File: src/rtl/muldiv_unit_pkg.sv
// Shared constants, encodings and operand-signedness helpers for the RV32M execute unit.
package muldiv_unit_pkg;

   localparam int XLEN_DEF = 32;

   localparam logic [6:0] OPCODE_RTYPE = 7'b0110011;
   localparam logic [6:0] FUNC7_MULDIV = 7'b0000001;

   typedef enum logic [2:0] {
      MD_MUL    = 3'b000,
      MD_MULH   = 3'b001,
      MD_MULHSU = 3'b010,
      MD_MULHU  = 3'b011,
      MD_DIV    = 3'b100,
      MD_DIVU   = 3'b101,
      MD_REM    = 3'b110,
      MD_REMU   = 3'b111
   } md_op_e;

   typedef enum logic [1:0] {
      ST_IDLE = 2'b00,
      ST_MUL  = 2'b01,
      ST_DIV  = 2'b10,
      ST_DONE = 2'b11
   } md_state_e;

   function automatic logic op_signed_a(input logic [2:0] f3);
      return f3[2] ? ~f3[0] : (f3[1:0] != 2'b11);
   endfunction

   function automatic logic op_signed_b(input logic [2:0] f3);
      return f3[2] ? ~f3[0] : ~f3[1];
   endfunction

endpackage

File: src/rtl/muldiv_unit_if.sv
// EX-stage operand/result bundle between the pipeline and the M-extension unit.
interface muldiv_unit_if #(
   parameter int XLEN = muldiv_unit_pkg::XLEN_DEF
);
   logic            flush_i;
   logic [6:0]      opcode_i;
   logic [2:0]      func3_i;
   logic [6:0]      func7_i;
   logic [XLEN-1:0] rs1_i;
   logic [XLEN-1:0] rs2_i;
   logic            stall_o;
   logic            result_valid_o;
   logic [XLEN-1:0] result_o;

   modport master (
      output flush_i, opcode_i, func3_i, func7_i, rs1_i, rs2_i,
      input  stall_o, result_valid_o, result_o
   );

   modport slave (
      input  flush_i, opcode_i, func3_i, func7_i, rs1_i, rs2_i,
      output stall_o, result_valid_o, result_o
   );
endinterface

File: src/rtl/muldiv_unit_div_core.sv
// Unsigned radix-2 restoring divider datapath; one quotient bit per step.
module muldiv_unit_div_core #(
   parameter int XLEN = 32
) (
   input  logic            clk,
   input  logic            rst_n,
   input  logic            load_i,
   input  logic            step_i,
   input  logic [XLEN-1:0] dividend_i,
   input  logic [XLEN-1:0] divisor_i,
   output logic [XLEN-1:0] quotient_o,
   output logic [XLEN-1:0] remainder_o
);

   logic [XLEN-1:0] quo_q, rem_q, dvs_q;
   logic [XLEN:0]   shifted;
   logic            fits;
   logic [XLEN-1:0] rem_sub;

   // Partial remainder stays below the divisor, so the low XLEN bits of the difference suffice.
   assign shifted = {rem_q, quo_q[XLEN-1]};
   assign fits    = (shifted >= {1'b0, dvs_q});
   assign rem_sub = shifted[XLEN-1:0] - dvs_q;

   always_ff @(posedge clk or negedge rst_n) begin
      if (!rst_n) begin
         quo_q <= '0;
         rem_q <= '0;
         dvs_q <= '0;
      end else if (load_i) begin
         quo_q <= dividend_i;
         rem_q <= '0;
         dvs_q <= divisor_i;
      end else if (step_i) begin
         quo_q <= {quo_q[XLEN-2:0], fits};
         rem_q <= fits ? rem_sub : shifted[XLEN-1:0];
      end
   end

   assign quotient_o  = quo_q;
   assign remainder_o = rem_q;

endmodule

File: src/rtl/muldiv_unit.sv
// RV32M execute unit: 2-cycle multiply, XLEN+2-cycle iterative divide, pipeline stall while busy.
//   state   | meaning
//   IDLE    | waiting for an M-extension R-type op
//   MUL     | product (or divide special-case result) registered this cycle
//   DIV     | XLEN restoring steps, then sign fix-up
//   DONE    | result_valid_o for one cycle
module muldiv_unit
   import muldiv_unit_pkg::*;
#(
   parameter int XLEN = XLEN_DEF
) (
   input logic         clk,
   input logic         rst_n,
   muldiv_unit_if.slave md
);

   localparam int CW = $clog2(XLEN) + 1;

   md_state_e         state_q, state_d;
   logic [CW-1:0]     cnt_q, cnt_d;
   logic [XLEN-1:0]   a_q, a_d, b_q, b_d, res_q, res_d;
   logic [2:0]        f3_q, f3_d;
   logic              sa_q, sa_d, sb_q, sb_d, spec_q, spec_d;

   logic              start, accept, neg_a, neg_b, div_zero, div_ovf;
   logic              div_load, div_step;
   logic [XLEN-1:0]   abs_a, abs_b, quo, rem, div_res, spec_res;
   logic [2*XLEN-1:0] prod;

   assign start    = (md.opcode_i == OPCODE_RTYPE) && (md.func7_i == FUNC7_MULDIV);
   assign accept   = (state_q == ST_IDLE) && start && !md.flush_i;
   assign neg_a    = op_signed_a(md.func3_i) && md.rs1_i[XLEN-1];
   assign neg_b    = op_signed_b(md.func3_i) && md.rs2_i[XLEN-1];
   assign abs_a    = neg_a ? -md.rs1_i : md.rs1_i;
   assign abs_b    = neg_b ? -md.rs2_i : md.rs2_i;
   assign div_zero = (md.rs2_i == '0);
   assign div_ovf  = !md.func3_i[0] && (md.rs1_i == {1'b1, {(XLEN-1){1'b0}}})
                     && (md.rs2_i == '1);
   assign spec_res = div_zero ? (md.func3_i[1] ? md.rs1_i : '1)
                              : (md.func3_i[1] ? '0 : md.rs1_i);

   // neg flags double as sign-extension bits: zero for unsigned operands.
   assign prod    = {{XLEN{sa_q}}, a_q} * {{XLEN{sb_q}}, b_q};
   assign div_res = f3_q[1] ? (sa_q ? -rem : rem) : ((sa_q ^ sb_q) ? -quo : quo);

   muldiv_unit_div_core #(.XLEN(XLEN)) u_div_core (
      .clk         (clk),
      .rst_n       (rst_n),
      .load_i      (div_load),
      .step_i      (div_step),
      .dividend_i  (abs_a),
      .divisor_i   (abs_b),
      .quotient_o  (quo),
      .remainder_o (rem)
   );

   always_ff @(posedge clk or negedge rst_n) begin
      if (!rst_n) begin
         state_q <= ST_IDLE;
         cnt_q   <= '0;
         a_q     <= '0;
         b_q     <= '0;
         res_q   <= '0;
         f3_q    <= '0;
         sa_q    <= 1'b0;
         sb_q    <= 1'b0;
         spec_q  <= 1'b0;
      end else begin
         state_q <= state_d;
         cnt_q   <= cnt_d;
         a_q     <= a_d;
         b_q     <= b_d;
         res_q   <= res_d;
         f3_q    <= f3_d;
         sa_q    <= sa_d;
         sb_q    <= sb_d;
         spec_q  <= spec_d;
      end
   end

   always_comb begin
      state_d  = state_q;
      cnt_d    = cnt_q;
      a_d      = a_q;
      b_d      = b_q;
      res_d    = res_q;
      f3_d     = f3_q;
      sa_d     = sa_q;
      sb_d     = sb_q;
      spec_d   = spec_q;
      div_load = 1'b0;
      div_step = 1'b0;
      case (state_q)
         ST_IDLE: begin
            if (accept) begin
               a_d    = md.rs1_i;
               b_d    = md.rs2_i;
               f3_d   = md.func3_i;
               sa_d   = neg_a;
               sb_d   = neg_b;
               spec_d = 1'b0;
               cnt_d  = '0;
               state_d = ST_MUL;
               if (md.func3_i[2]) begin
                  // Divide special cases reuse the one-cycle MUL slot, carrying the answer in a_q.
                  if (div_zero || div_ovf) begin
                     spec_d = 1'b1;
                     a_d    = spec_res;
                  end else begin
                     div_load = 1'b1;
                     state_d  = ST_DIV;
                  end
               end
            end
         end
         ST_MUL: begin
            if (spec_q)
               res_d = a_q;
            else if (f3_q == MD_MUL)
               res_d = prod[XLEN-1:0];
            else
               res_d = prod[2*XLEN-1:XLEN];
            state_d = ST_DONE;
         end
         ST_DIV: begin
            cnt_d = cnt_q + CW'(1);
            if (cnt_q == CW'(XLEN)) begin
               res_d   = div_res;
               state_d = ST_DONE;
            end else begin
               div_step = 1'b1;
            end
         end
         ST_DONE: state_d = ST_IDLE;
         default: state_d = ST_IDLE;
      endcase
      if (md.flush_i) begin
         state_d  = ST_IDLE;
         res_d    = res_q;
         div_load = 1'b0;
         div_step = 1'b0;
      end
   end

   assign md.stall_o        = accept || (state_q == ST_MUL) || (state_q == ST_DIV);
   assign md.result_valid_o = (state_q == ST_DONE);
   assign md.result_o       = res_q;

endmodule

File: src/flat_wrapper.sv
// flat-port wrapper written by rule: the top's interface ports become plain ports
module muldiv_unit_flat import muldiv_unit_pkg::*;
#(
   parameter int XLEN = XLEN_DEF
)
  (clk, rst_n, md_flush_i, md_opcode_i, md_func3_i, md_func7_i, md_rs1_i, md_rs2_i, md_stall_o, md_result_valid_o, md_result_o);
  muldiv_unit_if #(.XLEN(XLEN)) md_i ();
  input logic clk;
  input logic rst_n;
  input wire logic [$bits(md_i.flush_i)-1:0] md_flush_i;
  input wire logic [$bits(md_i.opcode_i)-1:0] md_opcode_i;
  input wire logic [$bits(md_i.func3_i)-1:0] md_func3_i;
  input wire logic [$bits(md_i.func7_i)-1:0] md_func7_i;
  input wire logic [$bits(md_i.rs1_i)-1:0] md_rs1_i;
  input wire logic [$bits(md_i.rs2_i)-1:0] md_rs2_i;
  output wire logic [$bits(md_i.stall_o)-1:0] md_stall_o;
  output wire logic [$bits(md_i.result_valid_o)-1:0] md_result_valid_o;
  output wire logic [$bits(md_i.result_o)-1:0] md_result_o;
  assign md_i.flush_i = md_flush_i;
  assign md_i.opcode_i = md_opcode_i;
  assign md_i.func3_i = md_func3_i;
  assign md_i.func7_i = md_func7_i;
  assign md_i.rs1_i = md_rs1_i;
  assign md_i.rs2_i = md_rs2_i;
  assign md_stall_o = md_i.stall_o;
  assign md_result_valid_o = md_i.result_valid_o;
  assign md_result_o = md_i.result_o;
  muldiv_unit #(.XLEN(XLEN)) u_core (.clk(clk), .rst_n(rst_n), .md(md_i));
endmodule
File: config.mk
export PLATFORM = asap7
export DESIGN_NAME = muldiv_unit_flat
export DESIGN_NICKNAME = d
export VERILOG_FILES = /design/src/rtl/muldiv_unit_pkg.sv /design/src/rtl/muldiv_unit_if.sv /design/src/rtl/muldiv_unit_div_core.sv /design/src/rtl/muldiv_unit.sv /design/src/flat_wrapper.sv
export SDC_FILE = /design/constraint.sdc
export NUM_CORES = 2
export LEC_CHECK = 0
export BUFFER_PORTS_ARGS = -buffer_cell BUFx2_ASAP7_75t_R
export CAP_MARGIN = 20
export CELL_PAD_IN_SITES_DETAIL_PLACEMENT = 2
export CELL_PAD_IN_SITES_GLOBAL_PLACEMENT = 2
export CORE_MARGIN = 2
export CORE_UTILIZATION = 45
export CORNER = BC
export DETAILED_ROUTE_END_ITERATION = 12
export GPL_TIMING_DRIVEN = 0
export PLACE_DENSITY_LB_ADDON = 0.1
export SLEW_MARGIN = 20
export SYNTH_ARGS = -nofsm -noshare
export SYNTH_HDL_FRONTEND = slang
export SYNTH_HIERARCHICAL = 1
export SYNTH_MINIMUM_KEEP_SIZE = 0
export SYNTH_SLANG_ARGS = --single-unit
File: constraint.sdc
# times in ps, capacitances in fF
create_clock -name clk -period 2560 [get_ports clk]
set_clock_uncertainty 15 [all_clocks]
set_input_delay 128 -clock clk [delete_from_list [all_inputs] [get_ports clk]]
set_output_delay 128 -clock clk [all_outputs]
set_load 0.5 [all_outputs]
# --- Yosys cells after proc, flatten, opt, wreduce, memory -nomap -nowiden ---
# Cells that the tools add are included.
classes:
  addsub: 6
  multipliers: 1
  div: 0
  n_lt_le_gt_ge: 1
  n_eq_ne: 13
  n_shift: 0
  muxes: 39
  bitwise: 4
  n_reduce_logical: 22
ops:
  columns: ["cell", "count"]
  rows:
  - ["$mux 32", 18]
  - ["$neg 32->32", 4]
  - ["$eq 32x32->1 const B", 2]
  - ["$mul 33x33->64", 1]
  - ["$pmux 32 s2", 1]
  - ["$ge 33x32->1", 1]
  - ["$logic_not 32->1", 1]
  - ["$sub 32x32->32", 1]
  - ["$mux 1", 12]
  - ["$pmux 6 s2", 1]
  - ["$mux 2", 5]
  - ["$pmux 2 s4", 1]
  - ["$eq 7x1->1 const B", 1]
  - ["$eq 7x6->1 const B", 1]
  - ["$logic_and 1x1->1", 7]
  - ["$add 6x1->6 const B", 1]
  - ["$eq 6x6->1 const B", 1]
  - ["$mux 6", 1]
  - ["$ne 3x2->1 const B", 2]
  - ["$reduce_and 2->1", 3]
  - ["$reduce_bool 2->1", 3]
  - ["$eq 2x2->1 const B", 2]
  - ["$ne 2x1->1 const B", 2]
  - ["$logic_not 3->1", 1]
  - ["other kinds (8)", 13]
totals:
  reg_bits: 206
  latch_bits: 0
  mem_bits_rw: 0
  rom_bits: 0
  inputBits: 84
  out_inout_bits: 34
  memories: 0

# --- Longest topological paths before layout ---
logic_depth:
  ltp_word: 10
  depth_mapped: 35

# --- Cells and area by module ---
# Netlist, hierarchy kept.
by_module_without_submodules:
  columns: ["mod", "n_inst", "cells_each", "area_per_inst_um2", "seq_area_each_um2"]
  rows:
  - ["muldiv_unit", 1, 6482, 681.936, 41.699]
  - ["muldiv_unit_div_core", 1, 837, 110.823, 36.392]

# --- Least setup slack after synthesis ---
# OpenSTA, ideal clock, no wires.
synth_path:
  path_type: "register -> register"
  from: "register u_core.sa_q"
  to: "register u_core.res_q[31] (netlist: u_core/md.result_o[31])"
  setup_time_ps: 5.9
  arrival_ps: 888.2
  slack_ps: 1650.9
  path_stages_with_launch: 30
  path_cell_list: "DFFASRHQNx1 -> BUFx2 -> BUFx2 -> BUFx2 -> BUFx2 -> OR2x2 -> FAx1 -> BUFx2 -> INVx1 -> OA21x2 -> XNOR2x2 -> INVx1 -> FAx1 -> INVx1 -> FAx1 -> INVx1 -> FAx1 -> INVx1 -> FAx1 -> XOR2x2 -> NAND2x1 -> OA21x2 -> OA21x2 -> MAJx2 -> MAJx2 -> OA21x2 -> XNOR2x2 -> OA21x2 -> OR3x1 -> OA211x2"
synth_between:
  elab_chain_len: 5
synth_lines:
  columns: ["item", "line", "rtl"]
  rows:
  - ["from (decl)", "muldiv_unit.sv:23", "logic sa_q, sa_d, sb_q, sb_d, spec_q, spec_d;"]
  - ["from (signal assigned)", "muldiv_unit.sv:65", "sa_q <= 1'b0;"]
  - ["from (signal assigned)", "muldiv_unit.sv:75", "sa_q <= sa_d;"]
  - ["parallel branches: the longest is 4 deep, another holds $mul 33x33->64", null, null]
  - ["$pmux 32 s2 *", "muldiv_unit.sv:93", "case (state_q)"]
  - ["to (signal assigned)", "muldiv_unit.sv:73", "res_q <= res_d;"]
  - ["to (decl)", "muldiv_unit.sv:21", "logic [XLEN-1:0] a_q, a_d, b_q, b_d, res_q, res_d;"]
# Every way passes the cells marked *. The select of a mux whose other input is x is not followed.
# A chain may end at the register's enable or synchronous reset.

# --- Final worst setup path ---
# Same ends and word-level chain as after synthesis.

==> metrics <==
Yosys warning total 34; synth unique cells 46; antenna cells 0; clk slew on worst S/H paths about 14 ps; slew of the pin with the lowest slew margin approximately 220 ps; Hold WC Path Type reg2reg; Port-buffer cells 116; largest net degree at the start of global routing 62; Final min period roughly 1100 ps; GRT Total Usage between 15 and 20%; CTS Buffer Depth 3; XOR/XNOR Fraction of Synth Area around a tenth; layout cell share with drive strength beyond 1 roughly 24%; Seq cells post-synth ~210; Final Hold Fails 0; Top Family by Delay on Critical Path buffers and inverters; global-route wire length before repair just under 40 mm; Min Hold Slack 23.6 ps; area share of fa/ha/maj cells after synthesis 29.5%; final core occ 47.5%; DRC Markers 0; post-synth top area cell FAx1; initial DRC count between 1000 and 1500; post-DR wirelength/cell 3.40 microns; Area after DPL about 800 sq um; Max-slew headroom between 20% and 30%; num rows 154; nets@finish approximately 8800; Detailed Place HPWL around 23 mm; total iterations of the first detailed-routing run 4; post-synthesis cell count approximately 7300; Vert. Die Dim around 46 microns; clock root buffer BUFx8; Mean Syn Cell Area ~0.11 sq um; Seq/Total Area, Yosys under 10%; largest family of logic cells by synthesized area adder cells; crit-path max FO 13; CP max stage cell FAx1; largest cells by area after synthesis FAx1 28%, NOR2x1 13%, INVx1 12%; final worst-path cycle share between 40% and 50%; critical path type reg2reg; CP bufs+invs 10; Die X between 40 and 50 microns; hold path start u_core/md.result_o[7]$_DFFE_PN0P_; Top FF cell, synth DFFASRHQNx1; # clock sinks between 200 and 250; grt ovf 0; Startpoint Class flip-flop; PwrDens roughly 1600 nW/um^2; Area Overhead vs Synth 4.48%; Worst setup EP type flip-flop; Crit. Startpoint u_core/sa_q$_DFFE_PN0P_; Top Ports ~120; status complete, no violations; Vias approximately 61000; achievable clock frequency 0.938 GHz; Async S/R FF share, synth between 90% and 100%; worst endpoint required time 2603 ps; maximum vdd drop around 0.0011 V; H-tree depth 1; CP peak stage delay between 100 and 150 ps; worst-skew pair later-pin latency approximately 67 ps; # Post-CTS Setup Buffers 0; crit path DAT between 1000 and 1500 ps; setup TNS 0 ps; worst reg2reg startpoint u_core/sa_q$_DFFE_PN0P_; Routed WL ~27 mm; CTS Buf Count 14; vias in the first global route ~59000; post-cts resize count 0; post-route ant nets 0; most numerous cell in the Yosys netlist INVx1; # setup viols final 0; post-synthesis compound-gate area fraction between 10% and 20%; vias per inst 7.60; TritonCTS clock tree done; Commonest cells post-synth 2120 x INVx1, 1159 x NOR2x1, 1080 x FAx1, 371 x BUFx2, 311 x XNOR2x2; GP Congestion 0.635; Die ar. roughly 2100 sq um; Starting Density between 40 and 50%; hold-fix buffers at CTS 0; max-cap violations 0; Synth top area share ~28%; LEAKAGE ~600 nW; post-synthesis simple-gate area fraction a little under a quarter; core area 1740 sq um; Synth Cell Area between 700 and 800 sq um; Pins Over Slew Limit 0; Final Cell Area between 800 and 900 sq um; RSZ-0062 raised after global routing false
==> per-layer routing <==
layer  track usage, %  wire length, microns
M2               34.5                  9490
M3               33.5                 14100
M4               3.64                  2890
M5               2.66                   811
M6            0.00578                     4
M7              0.133                    28
==> sequential cells by signal, indices dropped and copies added, names as in the netlist <==
signal and flops:
u_core/sa_q 1, u_core/spec_q 1, u_core/b_q 32, u_core/sb_q 1, u_core/u_div_core/remainder_o 32, u_core/cnt_q 6, u_core/a_q 32, u_core/md.result_o 32
u_core/u_div_core/dvs_q 32, u_core/u_div_core/quotient_o 32, u_core/f3_q 3, u_core/state_q 2
==> placed cells by master, fill, tap and decap left out, types with 24 or more instances in the layout <==
cell type,instances
OAI21x1,77
AOI21x1,41
OR2x2,140
OA211x2,98
AO221x1,28
BUFx2,488
OA21x2,229
AO21x1,227
OR3x1,127
OR4x1,40
INVx1,2120
AO22x1,24
MAJx2,103
FAx1,1080
XNOR2x2,311
AND4x1,36
NAND2x1,240
NOR2x1,1159
AND3x1,86
XOR2x2,198
TIEHIx1,206
AND2x2,230
DFFASRHQNx1,206
==> layout make-up <==
| class | count | area, sq um |
|---|---|---|
| Sequential cell | 206 | 78.1 |
| Tie cell | 206 | 9.01 |
| Tap cell | 386 | 11.3 |
| Timing Repair Buffer | 119 | 9.49 |
| Buffer | 383 | 28.5 |
| Clock inverter | 3 | 0.510 |
| Fill cell | 12773 | 914 |
| Inverter | 2120 | 92.7 |
| Multi-Input combinational cell | 4608 | 593 |
| Clock buffer | 21 | 5.34 |
==> worst paths after layout <==
check / slack, ps / depth (start not counted) / endpoint
worst max-delay path: 1494 / 28 / u_core/md.result_o[31]$_DFFE_PN0P_
worst min-delay path: 24 / 1 / u_core/md.result_o[7]$_DFFE_PN0P_
worst max register to register: 1494 / 28 / u_core/md.result_o[31]$_DFFE_PN0P_
worst min register to register: 24 / 1 / u_core/md.result_o[7]$_DFFE_PN0P_
max in group asynchronous: 2339 / 3 / u_core/b_q[7]$_DFFE_PN0P_
min in group asynchronous: 47 / 1 / u_core/md.result_o[0]$_DFFE_PN0P_
==> where the power goes <==
group,internal (mW),switching (mW),total (mW)
Sequential,0.133,0.0237,0.157
Clock,0.0586,0.0495,0.108
Combinational,0.495,0.566,1.06
==> stage by stage <==
stage,setup slack [ps],total power [mW],std cells
2_1_floorplan,1651,1.03,7523
3_3_place_gp,1515,1.20,8025
3_5_place_dp,1507,1.21,8028
4_1_cts,1499,1.32,8052
5_1_grt,1459,1.36,8052
6_report,1494,1.33,8052
==> kinds of logic (layout without fill, tap and decap cells) <==
| group | after synthesis | after routing |
|---|---|---|
| compound gates | 805 | 805 |
| xor+xnor | 512 | 512 |
| fa+ha+maj | 1183 | 1183 |
| buf+inv | 2503 | 2646 |
| flops | 206 | 206 |
| other cells | 2 | 206 |
| simple gates | 2108 | 2108 |
Note: power is estimated with default switching activity, not from simulation.
